$ cat config.mk
export PLATFORM = asap7
export DESIGN_NAME = reaction_timer
export DESIGN_NICKNAME = d
export VERILOG_FILES = /design/src/rtl/reaction_timer.sv
export SDC_FILE = /design/constraint.sdc
export NUM_CORES = 1
export LEC_CHECK = 0
export ABC_AREA = 1
export ABC_CLOCK_PERIOD_IN_PS = 600
export CORE_AREA = 2 2 12.2 12.4
export CORNER = BC
export DETAILED_ROUTE_END_ITERATION = 10
export DIE_AREA = 0 0 14.2 14.4
export DONT_BUFFER_PORTS = 1
export GPL_TIMING_DRIVEN = 0
export PLACE_DENSITY = 0.76
export SYNTH_ARGS = -nofsm -noshare
export SYNTH_HDL_FRONTEND = slang
export SYNTH_SLANG_ARGS = --single-unit
$ cat constraint.sdc
# times in ps, capacitances in fF
create_clock -name clk -period 600 [get_ports clk]
set_input_delay 60 -clock clk [delete_from_list [all_inputs] [get_ports clk]]
set_output_delay 60 -clock clk [all_outputs]
set_load 1 [all_outputs]
$ cat src/rtl/reaction_timer.sv
// Reaction-game round controller: random pre-GO delay, then counts ms until the
// debounced button is pressed; reports result, false start or timeout.
module reaction_timer #(
  parameter int          CLK_PER_MS   = 50000,
  parameter int          MIN_DELAY_MS = 1000,
  parameter int          MAX_MS       = 9999,
  parameter logic [15:0] LFSR_SEED    = 16'hACE1
) (
  input  logic        clk,
  input  logic        rst,
  input  logic        btn_in,
  output logic        led_go,
  output logic [13:0] result_ms,
  output logic        result_valid,
  output logic        false_start,
  output logic        busy
);

  localparam int              PW         = $clog2(CLK_PER_MS);
  localparam logic [PW-1:0]   PRESC_LAST = PW'(CLK_PER_MS - 1);
  localparam logic [13:0]     MS_MAX     = 14'(MAX_MS);
  localparam logic [13:0]     MS_SAT     = 14'(MAX_MS - 1);
  localparam logic [10:0]     MIN_D      = 11'(MIN_DELAY_MS);

  typedef enum logic [1:0] {IDLE, ARM, GO, DONE} state_t;

  state_t        state;
  logic          btn_q;
  logic          press;
  logic [15:0]   lfsr;
  logic          lfsr_fb;
  logic [PW-1:0] presc;
  logic          tick;
  logic [13:0]   ms_cnt;
  logic [10:0]   delay_ms;
  logic [13:0]   delay_last;

  assign press      = btn_in & ~btn_q;
  assign lfsr_fb    = lfsr[15] ^ lfsr[13] ^ lfsr[12] ^ lfsr[10];
  assign tick       = (presc == PRESC_LAST);
  assign delay_last = {3'b000, delay_ms} - 14'd1;

  always_ff @(posedge clk) begin
    if (rst) begin
      state        <= IDLE;
      btn_q        <= 1'b1;
      lfsr         <= LFSR_SEED;
      presc        <= '0;
      ms_cnt       <= '0;
      delay_ms     <= '0;
      led_go       <= 1'b0;
      result_ms    <= '0;
      result_valid <= 1'b0;
      false_start  <= 1'b0;
      busy         <= 1'b0;
    end else begin
      btn_q        <= btn_in;
      lfsr         <= {lfsr[14:0], lfsr_fb};
      result_valid <= 1'b0;
      presc        <= tick ? '0 : presc + 1'b1;

      case (state)
        IDLE, DONE: begin
          if (press) begin
            state       <= ARM;
            delay_ms    <= MIN_D + {1'b0, lfsr[9:0]};
            ms_cnt      <= '0;
            presc       <= '0;
            busy        <= 1'b1;
            false_start <= 1'b0;
          end
        end

        ARM: begin
          // A press on the expiry tick still counts as a false start.
          if (press) begin
            state       <= DONE;
            false_start <= 1'b1;
            busy        <= 1'b0;
            presc       <= '0;
          end else if (tick) begin
            if (ms_cnt == delay_last) begin
              state  <= GO;
              ms_cnt <= '0;
              led_go <= 1'b1;
              presc  <= '0;
            end else begin
              ms_cnt <= ms_cnt + 14'd1;
            end
          end
        end

        GO: begin
          // Press reports completed ms only, so it wins over a coincident tick.
          if (press) begin
            state        <= DONE;
            result_ms    <= ms_cnt;
            result_valid <= 1'b1;
            led_go       <= 1'b0;
            busy         <= 1'b0;
            presc        <= '0;
          end else if (tick) begin
            if (ms_cnt == MS_SAT) begin
              state        <= DONE;
              result_ms    <= MS_MAX;
              result_valid <= 1'b1;
              led_go       <= 1'b0;
              busy         <= 1'b0;
              presc        <= '0;
            end else begin
              ms_cnt <= ms_cnt + 14'd1;
            end
          end
        end

        default: state <= IDLE;
      endcase
    end
  end

endmodule

==> impl_results.md, run 1 <==
- Largest net degree at the start of global routing: 12
- Max-slew headroom: 75.6%
- Final worst-path cycle share: 47.4%
- Ant. Diodes: 0
- Post-CTS Setup Bufs: 0
- Post-CTS Resized: 0
- Crit-path max FO: 9
- Share of layout cells above drive strength 1: 20.8%
- CP Capture Type: flip-flop
- Final Max Slew Viols: 0
- Mean Syn Cell Area: 0.130 um2
- Netlist Area Pre-Place: 60.2 um2
- Max Cap Viol: 0
- Yosys warns: 1
- GPL Wtd Cong: 0.585
- CTS Hold Bufs: 0
- Iteration-0 DRC Markers: 65
- Fin Clk Skew: 3.68 ps
- Status: finished clean
- Worst EP arrival: 319 ps
- Netlist cell types: 28
- Core box area: 101 um2
- First-pass GRT wire length: 1550 um
- Pleak: 0.0377 uW
- Net count after synthesis: 465
- Average vias per placed instance: 6.52
- Drt pass-1 iters: 3
- Final Util: 62.9%
- Number of global-route vias before repair: 3376
- CTS Buf Count: 9
- HPWL Detailed: 746 um
- Starting density of the core: 59.6%
- Max Freq: 3520 MHz
- Synth-to-Final Area Change: 5.43%
- Antenna-violating nets left: 0
- FP Rows: 37
- Die area: 204 um2
- Vias post-DR: 3587
- Number of synthesized register bits: 78
- Chip height: 14.4 um
- Reg clk slew, reported paths: 26 ps
- Final hold violations: 0
- Worst path required time: 635 ps
- Min-delay worst type: in -> reg
- CTS root buffer: BUFx2
- DR WL/cell: 1.72 um
- Worst skew pair latency: 47 ps
- Post-route minimum period: 284 ps
- CTS tree: built
- # IOs: 21
- Final WL: 947 um
- H-Tree Depth: 3
- Layout net count: 476
- Post-Syn Instances: 462
- Clock Sinks: 78
- Die X: 14.2 um
- Setup TNS Final: 0 ps
- Number of buffers added on ports: 0
- Total grt overflow: 0
- PD cells: 5830 mW/mm2
- Max VDD drop: 0.00203 V
- Gr usage total: 5.79%
- CP Class: reg -> reg
- RSZ-0062 raised after global routing: false
- Post-synthesis sequential area ratio: 37.8%
- CP Launch Type: flip-flop
- Clock buffer depth: 2
- Worst slew pin tran: 78.0 ps
- # DRC: 0
- Finish-stage setup viols: 0
-- metrics by stage --
stage          worst slack, ps  total power [uW]  hold slack, ps  cells  area, um2
2_1_floorplan              334               276            30.4    462       60.2
3_3_place_gp               313               280            30.9    536       62.3
3_5_place_dp               313               281            30.9    536       62.3
4_1_cts                    317               371            12.8    550       63.4
5_1_grt                    303               379            9.84    550       63.4
6_report                   316               370            13.4    550       63.4
-- registers in the layout, indices dropped and copies added, names as in the netlist, 2 cells and up --
register   flops
result_ms     14
state          2
presc         16
lfsr          16
delay_ms      11
ms_cnt        14
-- worst paths after layout --
path / start / endpoint / slack [ps] / depth (start not counted)
max reg2reg: delay_ms[0] / ms_cnt[4] / 316 / 12
min: btn_in / btn_q / 13 / 1
min reg2reg: lfsr[14] / lfsr[15] / 32 / 1
max: delay_ms[0] / ms_cnt[4] / 316 / 12
-- synthesized netlist by cell type --
master | n | area [um2]
XOR2x2 | 24 | 3.85
OR3x1 | 1 | 0.0875
AOI21x1 | 26 | 3.03
NOR2x1 | 61 | 5.34
AND2x2 | 12 | 1.05
NOR3x1 | 10 | 1.60
XNOR2x2 | 7 | 1.12
OAI21x1 | 9 | 1.05
AO22x1 | 5 | 0.656
NAND3x1 | 11 | 1.76
AND3x1 | 16 | 1.40
OA21x2 | 13 | 1.33
AO32x1 | 1 | 0.117
AND4x1 | 5 | 0.510
OR2x2 | 3 | 0.262
BUFx3 | 2 | 0.175
XOR2x1 | 1 | 0.175
OR4x1 | 4 | 0.408
DFFHQNx1 | 78 | 22.7
NAND2x1 | 48 | 4.20
NAND2x2 | 6 | 0.875
AO21x1 | 20 | 1.75
BUFx2 | 11 | 0.802
INVx1 | 72 | 3.15
NOR2x2 | 2 | 0.292
AOI221x1 | 9 | 1.84
OR4x2 | 1 | 0.117
OA211x2 | 4 | 0.467
-- where the power goes --
group | total (uW) | internal [uW] | switching (uW) | leakage (uW)
sequential | 207 | 201 | 5.97 | 0.0126
combinational | 65.8 | 28.8 | 36.9 | 0.0244
clock | 96.6 | 33.0 | 63.6 | 0.000701
total | 370 | 263 | 106 | 0.0377
-- final cells by class --
class	instances	area (um2)
clock inverters	1	0.0729
flip-flops and latches	78	22.7
clock buffers	13	1.04
fillers	535	37.5
well taps	74	2.16
multi-input cells	299	33.3
inverters	72	3.15
plain buffers	13	0.977
-- placed cells by master, fill, tap and decap left out --
cell type / netlist / final
XOR2x1: 1 / 1
OA211x2: 4 / 4
NAND2x2: 6 / 6
AOI221x1: 9 / 9
AOI21x1: 26 / 26
NAND2x1: 48 / 48
OA21x2: 13 / 13
OR4x1: 4 / 4
XOR2x2: 24 / 24
AO32x1: 1 / 1
AO22x1: 5 / 5
AO21x1: 20 / 20
AND4x1: 5 / 5
XNOR2x2: 7 / 7
NAND3x1: 11 / 11
BUFx3: 2 / 2
OAI21x1: 9 / 9
INVx1: 72 / 72
DFFHQNx1: 78 / 78
OR3x1: 1 / 1
OR4x2: 1 / 1
NOR2x2: 2 / 2
OR2x2: 3 / 3
AND3x1: 16 / 16
BUFx2: 11 / 22
AND2x2: 12 / 12
NOR2x1: 61 / 61
INVx3: 0 / 1
BUFx4f: 0 / 2
NOR3x1: 10 / 10
-- cells by family (layout without fill, tap and decap cells) --
kind of cell,Yosys count,count (layout),share of synthesized area (%)
AND/OR/NAND/NOR,180,180,29.8
AO/OA/AOI/OAI,87,87,17.0
buffers and inverters,85,99,6.86
flip-flops,78,78,37.8
XOR/XNOR,32,32,8.56
-- critical path, cell delays in order (launching register included) --
cell	delay (ps)
DFFHQNx1	57
NAND2x2	29
NOR2x2	21
NAND2x2	17
NOR2x2	14
NAND2x2	16
XOR2x1	19
NOR2x1	11
NAND2x1	13
OAI21x1	12
NAND2x2	14
OAI21x1	31
NOR2x1	13
-- layer usage --
layer  wire (um)  track usage (%)  up-vias
M1             -                -     1497
M2           413             13.7     1949
M3           453             11.2      122
M4            65             1.82       19
M5            14             1.42        0
M6             0                0        0
M7             0                0        -
(Power assumes the default switching activity.)
==> run 2: changes to the inputs <==
- ABC_CLOCK_PERIOD_IN_PS: 600 -> 280
- clock period: 600 -> 280 ps (I/O delays scaled with it)
==> impl_results.md, run 2 (synthesis gave the netlist of run 1 again) <==
- First-pass GRT wire length: 1550 um
- Internal: 566 uW
- # IOs: 21
- Comb pwr share: 18.1%
- Number of buffers added on ports: 0
- Worst slew pin tran: 72.6 ps
- Starting density of the core: 59.6%
- Commonest non-fill, non-tap cell in the layout: DFFHQNx1
- M4 wire length: 61 um
- Iteration-0 DRC Markers: 72
- Critical Path Stages: 13
- Post-route minimum period: 269 ps
- Average vias per placed instance: 6.55
- Final hold violations: 0
- CP Capture Type: flip-flop
- Setup TNS Final: 0 ps
- PD cells: 12500 mW/mm2
- Drt pass-1 iters: 4
- Worst path required time: 319 ps
- Max Freq: 3720 MHz
- Max Cap Viol: 0
- Sequential share of power: 55.8%
- CP max stage delay: 55 ps
- Synth-to-Final Area Change: 6.13%
- M3 wire len: 461 um
- Chip height: 14.4 um
- Min-delay worst type: in -> reg
- Status: finished clean
- FP Rows: 37
- Grt M4 use: 1.82%
- # DRC: 0
- Die area: 204 um2
- Crit-path cells: NAND2x2, NOR2x2, NAND2x2, NOR2x2, NAND2x2, XOR2x1, NOR2x1, NAND2x1, OAI21x1, NAND2x2, OAI21x1, BUFx6f, NOR2x1
- CTS root buffer: BUFx2
- Crit-path max FO: 8
- Most frequent cells in the layout: DFFHQNx1 (75), INVx1 (72), NOR2x1 (61)
- Buf/Inv on CP: 1
- Finish-stage setup viols: 0
- CP Class: reg -> reg
- Share of layout cells above drive strength 1: 22.1%
- Largest net degree at the start of global routing: 12
- Clk pwr share: 26.1%
- Fin cells: 554
- Pleak: 0.0382 uW
- HPWL Detailed: 746 um
- CP Launch Type: flip-flop
- CTS tree: built
- Fin Clk Skew: 3.64 ps
- Layout net count: 480
- Reg clk slew, reported paths: 26 ps
- CP most frequent cell: NAND2x2
- RSZ-0062 raised after global routing: false
- Core box area: 101 um2
- GPL Wtd Cong: 0.585
- Clock Sinks: 78
- Clock buffer depth: 2
- DR WL/cell: 1.72 um
- Fillers: 536
- Min-Delay Path Depth: 3
- Max VDD drop: 0.00435 V
- Final worst-path cycle share: 96.1%
- Ant. Diodes: 0
- Number of global-route vias before repair: 3383
- Wl on M2: 416 um
- Reg2Reg Depth: 13
- Final WL: 954 um
- Sw frac: 28.8%
- Biggest regs: lfsr x16, presc x16
- Antenna-violating nets left: 0
- Worst path slowest cell: DFFHQNx2
- Psw: 229 uW
- Gr usage total: 5.80%
- M2 Usage GRT: 13.7%
- CTS Buf Count: 9
- Worst skew pair latency: 47 ps
- Vias post-DR: 3627
- Max-slew headroom: 77.3%
- Total grt overflow: 0
- Post-Place Cells: 536
- H-Tree Depth: 3
- Global route hottest layer: M2
- Final Max Slew Viols: 0
- Grt M3 use: 11.3%
- Cell family with most CP delay: simple AND/OR/NAND/NOR gates
- Worst EP arrival: 308 ps
- Die X: 14.2 um
## run 2: cell types whose count changed in the layout (fill, tap and decap cells not counted), sizes merged
cell / previous run / this run
BUF: 26 / 30
## run 2: timing repair
| action | 4_1_cts | 5_1_grt |
|---|---|---|
| pin swaps | 0 | 1 |
| resized for setup | 1 | 2 |
| endpoints found under the hold margin | 2 | 0 |
| hold buffers | 2 | 0 |
| setup endpoints to repair | 9 | 9 |
| setup buffers | 0 | 2 |
## run 2: tightest hold or removal path: stages
cell,delay (ps)
INVx1,4
AND2x2,18
AND3x1,14
## run 2: path summary, 6_finish.rpt
kind / from / endpoint / slack (ps)
worst max register to register: delay_ms[1] / ms_cnt[4] / 11
worst max-delay path: delay_ms[1] / ms_cnt[4] / 11
worst min register to register: lfsr[5] / lfsr[6] / 32
worst min-delay path: rst / presc[3] / 4
## run 2: layout make-up
type                    count  area [um2]  share of cell area, %
plain buffers              13       0.977                   1.53
inverters                  72        3.15                   4.93
clock buffers              13        1.04                   1.62
flip-flops and latches     78        22.8                   35.7
clock inverters             1      0.0729                  0.114
multi-input cells         299        33.3                   52.1
repair buffers              4       0.379                  0.594
well taps                  74        2.16                   3.38
## run 2: per-layer routing
layer,share of wire (%),vias up
M5,1.6,0
M1,-,1505
M2,44,1977
M4,6.4,18
M6,0,0
M7,0,-
M3,48,127
## run 2: metrics by stage
step | area (um2) | power, uW | hold WS (ps) | worst slack (ps) | utilization, %
finish | 63.8 | 796 | 3.66 | 10.8 | 63.3
global route | 63.8 | 816 | 1.08 | 1.40 | 63.3
CTS | 63.6 | 796 | 1.98 | 1.46 | 63.0
detailed placement | 62.3 | 602 | 30.9 | 2.45 | 61.8
global placement | 62.3 | 600 | 30.9 | 5.02 | 61.8
floorplan | 60.2 | 591 | 30.4 | 22.8 | -
## run 2: power by group through the flow
stage	sequential, uW	clock, uW	combinational (uW)
global placement	461	0	139
CTS	444	210	142
finish	444	207	144
detailed placement	461	0	141
floorplan	459	0	131
global route	445	220	151
==> run 3: changes to the inputs <==
- ABC_AREA: 1 -> default
- CORE_AREA: 2 2 12.2 12.4 -> 2 2 11.6 11.8
- DIE_AREA: 0 0 14.2 14.4 -> 0 0 13.6 13.8
- PLACE_DENSITY: 0.76 -> 0.77
==> impl_results.md, run 3 <==
- Status: finished clean
- Chip height: 13.8 um
- Total grt overflow: 0
- Synth-to-Final Area Change: 8.52%
- CTS root buffer: BUFx2
- CTS tree: built
- Starting density of the core: 59.5%
- Number of global-route vias before repair: 3052
- Largest net degree at the start of global routing: 15
- Die area: 188 um2
- CP Class: reg -> reg
- CP Capture Type: flip-flop
- # IOs: 21
- Clock Sinks: 78
- Netlist Area Pre-Place: 53.4 um2
- Min-Delay Path Depth: 3
- Final Max Slew Viols: 0
- Synth top area share: 42.6%
- Pleak: 0.0357 uW
- Max Cap Viol: 0
- H-Tree Depth: 3
- CTS Buf Count: 9
- End of the worst hold path: result_ms[0]
- Crit-path max FO: 6
- Clock buffer depth: 2
- Design Power: 821 uW
- Antenna-violating nets left: 0
- Fin Clk Skew: 5.36 ps
- Layout net count: 413
- FP Rows: 35
- Ant. Diodes: 0
- Iteration-0 DRC Markers: 135
- Netlist cell types: 33
- Crit-path cells: BUFx3, AND4x2, AND3x2, AND2x2, XNOR2x2, AND5x2, AOI211x1, BUFx2, AND3x2
- M3 wire len: 438 um
- Final hold slack: 2.27 ps
- GPL Wtd Cong: 0.586
- Post-DP Area: 55.5 um2
- Mean Syn Cell Area: 0.137 um2
- Biggest regs: lfsr x16, presc x16
- Commonest non-fill, non-tap cell in the layout: DFFHQNx1
- Most frequent cells in the layout: DFFHQNx1 (76), INVx1 (48), NAND2x1 (41)
- Worst skew pair latency: 49 ps
- Worst slew pin tran: 60.6 ps
- Die X: 13.6 um
- Yosys warns: 1
- Core box area: 89.8 um2
- Share of layout cells above drive strength 1: 28.4%
- Post-Syn Instances: 391
- PD cells: 14200 mW/mm2
- Number of synthesized register bits: 78
- Synth top area cells: DFFHQNx1 (43%), NAND2x1 (6.7%), AND3x1 (5.6%)
- First-pass GRT wire length: 1470 um
- Reg clk slew, reported paths: 31 ps
- Min-delay worst type: in -> reg
- Final WL: 920 um
- Count leader, synth: DFFHQNx1
- Ys flop type: DFFHQNx1
- Finish-stage setup viols: 0
- Reg2Reg Launch Point: delay_ms[2]
- M4 wire length: 99 um
- Post-synthesis sequential area ratio: 42.6%
- Top cells by count, synth: DFFHQNx1 (78), INVx1 (48), NAND2x1 (41)
- Drt pass-1 iters: 4
- Net count after synthesis: 394
- Fillers: 431
- Number of buffers added on ports: 0
- Max-slew headroom: 81.1%
- Synth area leader: DFFHQNx1
- Worst path slowest cell: DFFHQNx1
- FF-to-FF End: ms_cnt[13]
- DR WL/cell: 1.90 um
- CP max stage delay: 39 ps
- Wl on M2: 366 um
- Hold path startpoint: rst
- Worst path required time: 322 ps
- Max Freq: 3660 MHz
- Reg2Reg Depth: 9
- Gr usage total: 6.00%
- Worst EP arrival: 315 ps
- Post-route minimum period: 273 ps
- Setup slack, reg-to-reg: 7 ps
- Design area: 58.0 um2
- Vias post-DR: 3383
- CP most frequent cell: AND3x2
- Average vias per placed instance: 6.98
- Max VDD drop: 0.00412 V
- HPWL Detailed: 674 um
- Final worst-path cycle share: 97.6%
- Post-synthesis async set-or-reset flop share: 0%
- Top layer in use: M5
- Final hold violations: 0
- RSZ-0062 raised after global routing: false
- CP Launch Type: flip-flop
- # DRC: 0
-- run 3: cell count changes in the layout (fill, tap and decap cells not counted), sizes merged, moves of 8 or more --
cell / delta
XOR2: -13
INV: -21
AOI221: -8
AOI21: -23
NOR3: -8
AO21: -13
OA211: +9
NAND2: -13
NOR2: -50
AND3: +20
AO221: +10
OA21: -11
OR3: +19
-- run 3: worst max path at each step --
stage,from,endpoint,slack [ps],cells past startpoint
after floorplan,presc[0],ms_cnt[12],1,8
after global placement,presc[0],ms_cnt[12],-9,8
after detailed placement,presc[0],ms_cnt[12],-12,8
after CTS,delay_ms[2],ms_cnt[6],0.7,9
after global routing,presc[0],ms_cnt[12],1,7
final,delay_ms[2],ms_cnt[13],7,9
-- run 3: cell type report --
type / instances / area, um2 / area share, %
inverter: 48 / 2.10 / 3.62
buffer: 16 / 1.27 / 2.19
sequential: 78 / 22.8 / 39.3
clock inverter: 4 / 0.321 / 0.553
timing repair buffer: 9 / 0.744 / 1.28
tap: 70 / 2.04 / 3.52
clock buffer: 12 / 1.40 / 2.42
multi-input combinational: 248 / 27.3 / 47.1
-- run 3: cell families (layout without fill, tap and decap cells) --
family	Yosys count	in the layout	share of synthesized area, %
xor+xnor	25	25	7.51
simple gates	169	169	30.1
compound gates	54	54	13.2
buf+inv	65	89	6.58
flops	78	78	42.6
-- run 3: layer usage --
layer,vias to the layer above,track usage (%)
M6,0,0
M5,0,1.79
M3,207,11.4
M7,-,0
M2,1791,14.0
M1,1368,-
M4,17,2.13
-- run 3: timing repair --
item / 4_1_cts / 5_1_grt
gates cloned: 0 / 1
pin swaps: 6 / 4
resized for setup: 2 / 2
endpoints found under the setup margin: 7 / 13
setup buffers: 4 / 2
hold endpoints to repair: 3 / 0
hold buffers: 2 / 0
-- run 3: power by group --
group          switching, uW  leakage [uW]  total, uW  internal (uW)
registers               12.6        0.0126        445            432
clock network            156       0.00135        284            128
logic                   45.0        0.0217       91.7           46.7
-- run 3: stage by stage --
step	setup TNS, ps	setup slack [ps]	instances	utilization, %
6_report	0	6.71	485	64.5
5_1_grt	0	1.20	485	64.5
4_1_cts	0	0.667	482	64.2
3_5_place_dp	-25.5	-11.8	461	61.8
3_3_place_gp	-12.0	-9.19	461	61.8
2_1_floorplan	0	1.50	391	-
-- run 3: critical path: cells and delay by family (launching register included) --
family,cells,cell delay [ps]
buf+inv,2,45
flops,1,39
xor+xnor,1,25
compound gates,1,25
simple gates,5,129
